===== src/rtl/parity_frame_rx.sv =====
// ---------------------------------------------------------------------------
// parity_frame_rx
//
// Receive side of the even-parity serial link. The transmitter sends
// a start bit (0), DATA_W data bits LSB first, one parity bit, and a stop
// bit (1). This block reassembles the word, checks the parity and the stop
// bit, and pulses valid for one clock when a frame is complete.
//
// Ports:
//   clk        rising-edge clock, the only clock
//   reset      synchronous active-high reset
//   bit_en     bit strobe; sin is only looked at on edges where bit_en=1
//   sin        serial line, idles high
//   data       last received word, data[0] = first data bit on the line
//   valid      one-cycle pulse when data/perr/ferr have just been updated
//   perr       parity mismatch on the last frame
//   ferr       framing error (stop bit was 0) on the last frame
//   busy       high while a frame is in progress (FSM not idle)
//   err_count  saturating count of frames with perr or ferr since reset
//
// Parameters:
//   DATA_W  data bits per frame (>= 1)
//   ODD     0 = even parity, 1 = odd parity
//   CNT_W   width of the error counter
// ---------------------------------------------------------------------------
module parity_frame_rx #(
   parameter int DATA_W = 3,
   parameter int ODD    = 0,
   parameter int CNT_W  = 8
) (
   input  logic              clk,
   input  logic              reset,
   input  logic              bit_en,
   input  logic              sin,
   output logic [DATA_W-1:0] data,
   output logic              valid,
   output logic              perr,
   output logic              ferr,
   output logic              busy,
   output logic [CNT_W-1:0]  err_count
);

   localparam int             IDX_W    = (DATA_W > 1) ? $clog2(DATA_W) : 1;
   localparam logic [IDX_W-1:0] LAST_IDX = IDX_W'(DATA_W - 1);
   localparam logic           ODD_BIT  = (ODD != 0);

   typedef enum logic [1:0] {
      IDLE,
      DATA,
      PAR,
      STOP
   } state_t;

   state_t              state_q, state_d;
   logic [IDX_W-1:0]    bitIdx_q, bitIdx_d;
   logic                parity_q, parity_d;
   logic [DATA_W-1:0]   shift_q, shift_d;
   logic                perrPend_q, perrPend_d;
   logic [DATA_W-1:0]   data_q, data_d;
   logic                valid_q, valid_d;
   logic                perr_q, perr_d;
   logic                ferr_q, ferr_d;
   logic                busy_q, busy_d;
   logic [CNT_W-1:0]    errCnt_q, errCnt_d;

   // Next-state logic. Every register holds by default; the FSM only moves
   // on bit strobes. valid defaults low so it is a single-cycle pulse even
   // when no strobe arrives in the cycle after the stop bit.
   always_comb begin
      state_d    = state_q;
      bitIdx_d   = bitIdx_q;
      parity_d   = parity_q;
      shift_d    = shift_q;
      perrPend_d = perrPend_q;
      data_d     = data_q;
      perr_d     = perr_q;
      ferr_d     = ferr_q;
      errCnt_d   = errCnt_q;
      valid_d    = 1'b0;

      if (bit_en) begin
         case (state_q)
            IDLE: begin
               if (!sin) begin
                  state_d  = DATA;
                  bitIdx_d = '0;
                  parity_d = 1'b0;
               end
            end

            DATA: begin
               // Compare against each position instead of indexing directly
               // so a non-power-of-two DATA_W never writes past the word.
               for (int i = 0; i < DATA_W; i++) begin
                  if (bitIdx_q == IDX_W'(i)) begin
                     shift_d[i] = sin;
                  end
               end
               parity_d = parity_q ^ sin;
               if (bitIdx_q == LAST_IDX) begin
                  state_d = PAR;
               end else begin
                  bitIdx_d = bitIdx_q + IDX_W'(1);
               end
            end

            PAR: begin
               // The parity verdict is held until the stop bit so the
               // visible flags only ever change together with data.
               perrPend_d = (sin != (parity_q ^ ODD_BIT));
               state_d    = STOP;
            end

            STOP: begin
               // A low stop bit is flagged but not taken as the next start
               // bit; the next frame must begin from IDLE on a later strobe.
               data_d  = shift_q;
               perr_d  = perrPend_q;
               ferr_d  = ~sin;
               valid_d = 1'b1;
               if ((perrPend_q || !sin) && (errCnt_q != '1)) begin
                  errCnt_d = errCnt_q + CNT_W'(1);
               end
               state_d = IDLE;
            end

            default: begin
               state_d = IDLE;
            end
         endcase
      end

      busy_d = (state_d != IDLE);
   end

   // State register. Reset wins over a simultaneous strobe and throws away
   // any partially received frame.
   always_ff @(posedge clk) begin
      if (reset) begin
         state_q    <= IDLE;
         bitIdx_q   <= '0;
         parity_q   <= 1'b0;
         shift_q    <= '0;
         perrPend_q <= 1'b0;
         data_q     <= '0;
         valid_q    <= 1'b0;
         perr_q     <= 1'b0;
         ferr_q     <= 1'b0;
         busy_q     <= 1'b0;
         errCnt_q   <= '0;
      end else begin
         state_q    <= state_d;
         bitIdx_q   <= bitIdx_d;
         parity_q   <= parity_d;
         shift_q    <= shift_d;
         perrPend_q <= perrPend_d;
         data_q     <= data_d;
         valid_q    <= valid_d;
         perr_q     <= perr_d;
         ferr_q     <= ferr_d;
         busy_q     <= busy_d;
         errCnt_q   <= errCnt_d;
      end
   end

   assign data      = data_q;
   assign valid     = valid_q;
   assign perr      = perr_q;
   assign ferr      = ferr_q;
   assign busy      = busy_q;
   assign err_count = errCnt_q;

endmodule


===== config.mk =====
export PLATFORM = asap7
export DESIGN_NAME = parity_frame_rx
export DESIGN_NICKNAME = d
export VERILOG_FILES = /design/src/rtl/parity_frame_rx.sv
export SDC_FILE = /design/constraint.sdc
export NUM_CORES = 1
export LEC_CHECK = 0
export BUFFER_PORTS_ARGS = -buffer_cell BUFx2_ASAP7_75t_R
export CAP_MARGIN = 20
export CORE_MARGIN = 0.75
export CORE_UTILIZATION = 33
export CORNER = WC
export DETAILED_ROUTE_END_ITERATION = 10
export PLACE_DENSITY_LB_ADDON = 0.1
export SKIP_LAST_GASP = 1
export SLEW_MARGIN = 20
export SYNTH_ARGS = -nofsm -noshare
export SYNTH_HDL_FRONTEND = slang
export SYNTH_SLANG_ARGS = --single-unit

===== constraint.sdc =====
# times in ps, capacitances in fF
create_clock -name clk -period 655 [get_ports clk]
set_input_delay 196.5 -clock clk [delete_from_list [all_inputs] [get_ports clk]]
set_output_delay 196.5 -clock clk [all_outputs]
set_load 2 [all_outputs]

==> results.toml, run 1 <==
[logic_synthesis]
ys_warn_count = 1
synth_top_flop_cell = "DFFHQNx1"
synth_commonest_cells = "DFFHQNx1, INVx1, BUFx2"
seq_area_frac_synth_pct = 38.1
synthArstFlopShare_pct = 0
yosysTopAreaCellShare_pct = 38.1
syn_nets = 156
synth.distinct_cells = 26
yosys-top-cells-area = "DFFHQNx1, OA211x2, BUFx2"
synth-seq-cells = 24
synth_area_leader_cell = "DFFHQNx1"
synth.avg_cell_area_um2 = 0.121
syn_inst = 152
netlist_area_um2 = 18.4

[clock_network]
postCtsSetupBuffers = 0
cts_root_buffer = "BUFx2"
clock_latency_ps = 76
cts_hold_buf = 0
clkTransAtPathRegs_ps = 64
cts.path.max_buffers = 2
cts_resized = 0
cts_tree = "done"
cts_made_buffers = 3
clock-sinks = 24
cts_htree_levels = 1

[finish]
n_antenna_cell = 0
fillCellCount = 271
final_util_pct = 36.4
regArea_um2 = 7.00
drive_gt1_share_pct = 33.3
area_delta_synth_final_pct = 7.46
fin_nets = 158
multi_input_comb_area_um2 = 8.43

[setup_path]
crit_path_top_delay_cell = "DFFHQNx1"
reg2regPathDepth = 4
cp_top_family = "flip-flops"
timing.rr.end = "err_count[5]"
reg2reg_slack_ps = 260
arrival_ps = 263
r2r_start = "perrPend_q"
crit_path_max_incr_delay_ps = 110
crit_cells = 2
start_kind = "flip-flop"
critPathLaunch = "err_count[0]"
worstSetupPathType = "reg -> out"
cp_data_required_time_ps = 459
path_cells = "INVx1 > BUFx2"
worst_setup_path_end_kind = "primary output"
cp_max_fo = 5
cp.buffers_inverters = 2

[die]
io_pins = 19
initial_core_util_pct = 33.8
num_rows = 27
die_w_um = 8.96
die_y_um = 8.96
fp.dieArea_um2 = 80.4
fp.coreArea_um2 = 54.3

[power]
power.density_nw_per_um2 = 2820
net-switching-power_mw = 0.0135
leakage_nw = 244
clkPwrFrac_pct = 30.0
pwr-share-comb_pct = 6.9
p_sw_share_pct = 24.2
ir_drop_v = 0.000722
pwr-share-seq_pct = 63.1
internal_power_mw = 0.0419

[placement]
place_congestion = 0.523
io_buffers = 18
detailed_place_hpwl_um = 205
dp_slack_ps = 118

[sta]
slew_viol_final = 0
period_share_pct = 70.2
fin_skew_ps = 8.77
setup_tns_ps = 0
tightest_slew_ps = 169
rsz0062_at_grt = "no"
setup_violations = 0
timing.final.ws_setup_ps = 195
post-route-min-period_ps = 460
slew-limit-headroom_pct = 47.1
hold_violations = 0
fin_hold_ws_ps = 96.1
fmax_ghz = 2.18

[routing]
avgViaCountPerCell = 5.81
wl_per_cell_um = 1.38
initialDrtViolationCount = 21
dr.pass1.iters = 2
drc = 0
wl_um = 286
num_vias = 1203
antenna_left = 0

[grt]
grt_max_degree = 19
grt_first_pass_wirelength_um = 466
grt_pass1_vias = 1042
gr-total-overflow = 0
grt_usage_pct = 4.63

[flow_run]
max-cap-violations = 0

[worst_hold_path]
min_from = "err_count[7]"
min_to = "err_count[7]"
hold_class = "reg -> reg"
whs_path_depth = 1

[status]
outcome = "finished clean"
metrics by stage:
stage / total power [mW] / area [µm²] / std cells
5_1_grt: 0.0574 / 19.8 / 207
3_5_place_dp: 0.0405 / 19.4 / 203
4_1_cts: 0.0562 / 19.8 / 207
3_3_place_gp: 0.0405 / 19.4 / 203
6_report: 0.0557 / 19.8 / 207
2_1_floorplan: 0.0400 / 18.4 / 152
final cells by class:
type                    instances  area share [%]
multi-input cells              82            42.7
flip-flops and latches         24            35.4
well taps                      54            7.97
repair buffers                 18            6.64
inverters                      25            5.61
clock buffers                   4            1.70
worst reg2reg max path: stages, from the launching register on:
cell      delay [ps]
DFFHQNx1         115
AND2x4            46
OR4x1            104
OR5x1             82
OA211x2           55
metal layers:
layer	share of wire [%]	wire length (µm)	track usage, %	vias to the layer above
M1	-	-	-	501
M2	45	128	11.8	625
M3	42	120	7.76	64
M4	9.1	26	1.52	13
M5	3.5	10	1.60	0
M6	0	0	0	0
M7	0	0	0	-
worst max path at each step:
| stage | to | slack [ps] |
|---|---|---|
| after floorplan | err_count[5] | 180 |
| after global routing | err_count[0] | 183 |
| after global placement | err_count[5] | 121 |
| after detailed placement | err_count[5] | 118 |
| after CTS | err_count[0] | 192 |
| final | err_count[0] | 195 |
cells in the final DEF, fill, tap and decap left out, types with 5 or more instances in the layout:
master and instances:
BUFx2 21, INVx1 24, OR3x1 8, OR4x1 5
NOR2x1 6, DFFHQNx1 24, AND3x1 7, NAND2x1 11
OA211x2 13
kinds of logic (layout without fill, tap and decap cells):
family	Yosys count	after routing	synth area share (%)
flops	24	24	38.1
compound gates	30	30	18.9
simple gates	52	52	27.0
buf+inv	46	47	16.1
registers in the layout, indices dropped and copies added (netlist names):
name,cells
perr,1
err_count,8
valid,1
data,3
bitIdx_q,2
perrPend_q,1
ferr,1
parity_q,1
shift_q,3
busy,1
state_q,2
power by group through the flow:
stage / clock network [mW] / logic, mW / registers (mW)
after detailed placement: 0 / 0.00389 / 0.0366
final: 0.0167 / 0.00386 / 0.0351
after global placement: 0 / 0.00391 / 0.0366
after floorplan: 0 / 0.00369 / 0.0363
after global routing: 0.0180 / 0.00413 / 0.0352
after CTS: 0.0172 / 0.00388 / 0.0352
(Power assumes the default switching activity.)
==> inputs of run 2 (changes only) <==
--- a/config.mk
+++ b/config.mk
@@ -5,6 +5,7 @@
 export SDC_FILE = /design/constraint.sdc
 export NUM_CORES = 1
 export LEC_CHECK = 0
+export ABC_AREA = 1
 export BUFFER_PORTS_ARGS = -buffer_cell BUFx2_ASAP7_75t_R
 export CAP_MARGIN = 20
 export CORE_MARGIN = 0.75
==> constraint.sdc (replaced) <==
# times in ps, capacitances in fF
create_clock -name clk -period 400 [get_ports clk]
set_input_delay 120 -clock clk [delete_from_list [all_inputs] [get_ports clk]]
set_output_delay 120 -clock clk [all_outputs]
set_load 2 [all_outputs]
==> run 2 against run 1 <==
  * Combinational power is 83% higher
  * Critical endpoint is now err_count[1]
  * Count of clock-buffer cells in the layout is 1 lower
  * Synthesized cell count is 3.9% lower
  * Setup slack worse by 180 ps
  * Clock skew is 0.84 ps lower
  * Via count is 1.9% lower
  * Register-to-register slack worse by 220 ps
  * Core utilization is 3.3 points higher
  * First-iteration DRC count is 38% lower
==> results.toml, run 2 <==
[routing]
antenna_left = 0
wl_per_cell_um = 1.31
avgViaCountPerCell = 5.32
m3_length_um = 133
m4_length_um = 16
m2Wirelength_um = 134
wl_um = 291
initialDrtViolationCount = 13
highest_layer = "M5"
num_vias = 1180
drc = 0
dr.pass1.iters = 2

[clock_network]
clock_latency_ps = 75
clkTransAtPathRegs_ps = 69
cts_htree_levels = 1
cts_made_buffers = 3
cts.path.max_buffers = 2
cts_root_buffer = "BUFx2"
cts_tree = "done"
clock-sinks = 24
cts_resized = 0

[setup_path]
crit_path_max_incr_delay_ps = 115
worstSetupPathType = "reg -> out"
cp_data_required_time_ps = 280
worst_setup_path_end_kind = "primary output"
arrival_ps = 268
crit_path_top_delay_cell = "DFFHQNx1"
cp.buffers_inverters = 2
reg2reg_slack_ps = 37
cp_max_fo = 3
path_cells = "INVx1 > BUFx2"
cp_top_family = "flip-flops"
start_kind = "flip-flop"

[die]
num_rows = 27
io_pins = 19
initial_core_util_pct = 33.8
fp.coreArea_um2 = 53.9
fp.dieArea_um2 = 79.8
die_y_um = 8.93
die_w_um = 8.93

[logic_synthesis]
syn_inst = 146
synth_commonest_cells = "INVx1, DFFHQNx1, AOI21x1"
synth_most_common_cell = "INVx1"
synth_top_flop_cell = "DFFHQNx1"
syn_nets = 150
ys_warn_count = 1
netlist_area_um2 = 18.2
synth.avg_cell_area_um2 = 0.125
synth.distinct_cells = 23
seq_area_frac_synth_pct = 38.4
yosys-top-cells-area = "DFFHQNx1, AOI21x1, NAND2x1"
yosysTopAreaCellShare_pct = 38.4
synth-seq-cells = 24
synthArstFlopShare_pct = 0
synth_area_leader_cell = "DFFHQNx1"

[power]
clkPwrFrac_pct = 27.9
p_sw_share_pct = 25.6
power.density_nw_per_um2 = 4160
internal_power_mw = 0.0660
pwr-share-seq_pct = 64.2
leakage_nw = 260
pwr-share-comb_pct = 8.0
ir_drop_v = 0.00123
net-switching-power_mw = 0.0228

[placement]
place_congestion = 0.505
detailed_place_hpwl_um = 228
io_buffers = 18
dp_slack_ps = 32.8

[finish]
n_antenna_cell = 0
layout_commonest_cell = "INVx1"
fin_nets = 173
largest_register_ffs = 8
area_delta_synth_final_pct = 17.4
drive_gt1_share_pct = 29.8
fillCellCount = 283
layout_common_cells = "INVx1, DFFHQNx1, BUFx2"

[sta]
period_share_pct = 96.9
fmax_ghz = 2.58
setup_tns_ps = 0
fin_skew_ps = 7.93
post-route-min-period_ps = 388
slew-limit-headroom_pct = 64.5
rsz0062_at_grt = "no"
hold_violations = 0
tightest_slew_ps = 114
timing.final.ws_setup_ps = 12.3
setup_violations = 0
slew_viol_final = 0

[flow_run]
max-cap-violations = 0

[status]
outcome = "finished clean"

[grt]
grt_usage_pct = 4.93
grt_pass1_vias = 1157
grt_max_degree = 15
gr-total-overflow = 0
grt_first_pass_wirelength_um = 493

[worst_hold_path]
hold_class = "reg -> reg"
## run 2: cell types whose count changed after synthesis, sizes merged, moves of 4 or more
cell   change
AOI21     +11
OR4        -7
NAND2      +4
NOR2      +10
BUF       -18
AO21       +4
OR3        -6
OA211     -12
OR5        -4
## run 2: logic make-up (layout without fill, tap and decap cells)
kind of cell | count (synthesis) | count (layout) | synth area share (%)
AND/OR/NAND/NOR | 50 | 50 | 27.5
buffers and inverters | 31 | 53 | 8.15
XOR/XNOR | 4 | 4 | 3.52
flip-flops | 24 | 24 | 38.4
AO/OA/AOI/OAI | 37 | 37 | 22.5
## run 2: worst register-to-register path, stage delays in order, from the launching register on
cell and delay, ps:
DFFHQNx1 103, BUFx2 46, NOR2x2 30, NAND2x2 32
NOR3x1 34, AOI21x1 56, NAND2x1 28, AOI21x1 20
## run 2: area by class of cell
type | instances | area [µm²] | share of cell area (%)
flip-flops and latches | 24 | 7.00 | 32.7
well taps | 54 | 1.57 | 7.35
multi-input cells | 91 | 9.75 | 45.5
clock inverters | 1 | 0.0729 | 0.340
clock buffers | 3 | 0.219 | 1.02
inverters | 28 | 1.27 | 5.92
repair buffers | 21 | 1.53 | 7.15
## run 2: stage by stage
step | cells | hold WS (ps) | power (mW) | cell area (µm²) | util, %
floorplan | 146 | 75.5 | 0.0649 | 18.2 | -
global placement | 217 | 79.0 | 0.0666 | 21.1 | 39.0
detailed placement | 217 | 79.4 | 0.0667 | 21.1 | 39.0
CTS | 221 | 74.9 | 0.0901 | 21.3 | 39.6
global route | 222 | 73.5 | 0.0918 | 21.4 | 39.7
finish | 222 | 76.9 | 0.0890 | 21.4 | 39.7
## run 2: per-layer routing
layer  vias up  track usage (%)
M3          31             9.19
M6           0                0
M5           0             1.60
M2         639             11.4
M7           -                0
M1         502                -
M4           8             1.89
## run 2: repair_timing
| action | 4_1_cts | 5_1_grt |
|---|---|---|
| setup endpoints to repair | 0 | 1 |
| setup buffers | 0 | 1 |
| hold buffers | 0 | 0 |
## run 2: worst paths after layout
path,start,end,cells after the start
max,err_count[1],err_count[1],2
min,data[1],data[1],1
max reg2reg,err_count[0],err_count[1],7
min reg2reg,data[1],data[1],1
## run 2: power by group through the flow
stage	clock, mW	combinational (mW)	sequential (mW)
6_report	0.0248	0.00708	0.0571
3_3_place_gp	0	0.00713	0.0595
4_1_cts	0.0257	0.00720	0.0572
2_1_floorplan	0	0.00546	0.0594
3_5_place_dp	0	0.00718	0.0595
5_1_grt	0.0269	0.00763	0.0572
==> inputs of run 3 (changes only) <==
--- a/config.mk
+++ b/config.mk
@@ -9,10 +9,9 @@
 export BUFFER_PORTS_ARGS = -buffer_cell BUFx2_ASAP7_75t_R
 export CAP_MARGIN = 20
 export CORE_MARGIN = 0.75
-export CORE_UTILIZATION = 33
+export CORE_UTILIZATION = 40
 export CORNER = WC
 export DETAILED_ROUTE_END_ITERATION = 10
-export PLACE_DENSITY_LB_ADDON = 0.1
 export SKIP_LAST_GASP = 1
 export SLEW_MARGIN = 20
 export SYNTH_ARGS = -nofsm -noshare
==> run 3 against run 2 <==
  * Clock power rose by 5%
  * Sequential cell count stayed put
  * Clock skew shrank 2.0 ps
  * Maximum frequency up 0.96%
  * Critical path depth unchanged
  * Die area fell by 15%
  * Highest routed layer unchanged
==> results.toml, run 3 (synthesis gave the netlist of run 2 again) <==
[finish]
layout.cells.non_filler = 216
layout_commonest_cell = "INVx1"
drive_gt1_share_pct = 29.8
fillCellCount = 237
fin_nets = 173
layout_common_cells = "INVx1, DFFHQNx1, BUFx2"
area_delta_synth_final_pct = 16.7
largest_register_ffs = 8
n_antenna_cell = 0

[grt]
grt_usage_pct = 5.33
grt_pass1_vias = 1105
gr-total-overflow = 0
grt_first_pass_wirelength_um = 463
grt_max_degree = 14

[clock_network]
clock_latency_ps = 72
cts_made_buffers = 3
cts_tree = "done"
clkTransAtPathRegs_ps = 63
clock-sinks = 24
cts_root_buffer = "BUFx2"
cts_htree_levels = 1
cts.path.max_buffers = 2

[setup_path]
cp_data_required_time_ps = 280
reg2regPathDepth = 7
reg2reg_slack_ps = 41
worstSetupPathType = "reg -> out"
critPathLaunch = "err_count[5]"
r2r_start = "err_count[0]"
arrival_ps = 264
timing.rr.end = "err_count[1]"
start_kind = "flip-flop"
endpoint = "err_count[5]"
worst_setup_path_end_kind = "primary output"
cp_max_fo = 3

[sta]
fin_skew_ps = 5.97
slew-limit-headroom_pct = 50.7
post-route-min-period_ps = 384
tightest_slew_ps = 158
slew_viol_final = 0
fmax_ghz = 2.60
period_share_pct = 96.0
setup_violations = 0
setup_tns_ps = 0
hold_violations = 0
rsz0062_at_grt = "no"

[die]
die_y_um = 8.25
fp.dieArea_um2 = 68.1
fp.coreArea_um2 = 43.4
initial_core_util_pct = 42.0
die_w_um = 8.25
num_rows = 24
io_pins = 19

[power]
clkPwrFrac_pct = 29.0
pwr-share-seq_pct = 63.3
net-switching-power_mw = 0.0215
ir_drop_v = 0.00100
p_sw_share_pct = 23.8
power_mw = 0.0902
power.density_nw_per_um2 = 4240
pwr-share-comb_pct = 7.8
internal_power_mw = 0.0685
leakage_nw = 261

[flow_run]
max-cap-violations = 0

[placement]
detailed_place_hpwl_um = 215
place_congestion = 0.484
io_buffers = 18
dp.cells = 210

[routing]
m3_length_um = 119
m4_length_um = 17
dr.pass1.iters = 2
initialDrtViolationCount = 22
avgViaCountPerCell = 5.36
antenna_left = 0
wl_per_cell_um = 1.24
drc = 0
wl_um = 268
m2Wirelength_um = 121
num_vias = 1158

[worst_hold_path]
hold_class = "reg -> reg"

[status]
outcome = "finished clean"
-- run 3: stage by stage --
step	cell area, µm²	setup slack (ps)	hold slack (ps)	util [%]
after floorplan	18.2	71.4	75.5	-
after global placement	20.8	34.5	79.2	48.0
after detailed placement	20.8	31.7	79.9	48.0
after CTS	21.1	4.29	78.4	48.7
after global routing	21.3	1.53	76.5	49.1
final	21.3	16.0	77.1	49.1
-- run 3: final cells by class --
class                           count  area [µm²]  share of cell area [%]
Inverter                           28        1.27                    5.96
Multi-Input combinational cell     91        9.75                    45.8
Tap cell                           48        1.40                    6.58
Clock buffer                        4       0.335                    1.58
Sequential cell                    24        7.00                    32.9
Timing Repair Buffer               21        1.53                    7.19
-- run 3: repair_timing --
action,CTS,global route
resized for setup,0,0
setup buffers,0,2
endpoints found under the setup margin,0,1
hold buffers,0,0
-- run 3: worst min path at each step --
stage | start | to | slack, ps | cells past startpoint
after floorplan | data[0] | data[0] | 76 | 1
after CTS | bit_en | valid | 78 | 2
final | data[0] | data[0] | 77 | 1
after global routing | bit_en | valid | 76 | 2
after detailed placement | data[1] | data[1] | 80 | 1
after global placement | data[0] | data[0] | 79 | 1
-- run 3: critical path, stage by stage (launching register included) --
cell and delay, ps:
DFFHQNx1 111, INVx1 39, BUFx2 41
-- run 3: power by group through the flow --
stage               registers, mW  logic, mW  clock network (mW)
finish                     0.0571    0.00700              0.0261
global route               0.0572    0.00741              0.0286
CTS                        0.0571    0.00704              0.0273
detailed placement         0.0595    0.00701                   0
global placement           0.0595    0.00700                   0
floorplan                  0.0594    0.00546                   0
-- run 3: metal layers --
metal	share of wire, %	up-vias	GRT usage [%]
M7	0	-	0
M6	0	0	0
M5	3.4	0	2.20
M4	6.3	11	1.48
M3	44	38	9.56
M2	45	607	12.8
M1	-	502	-
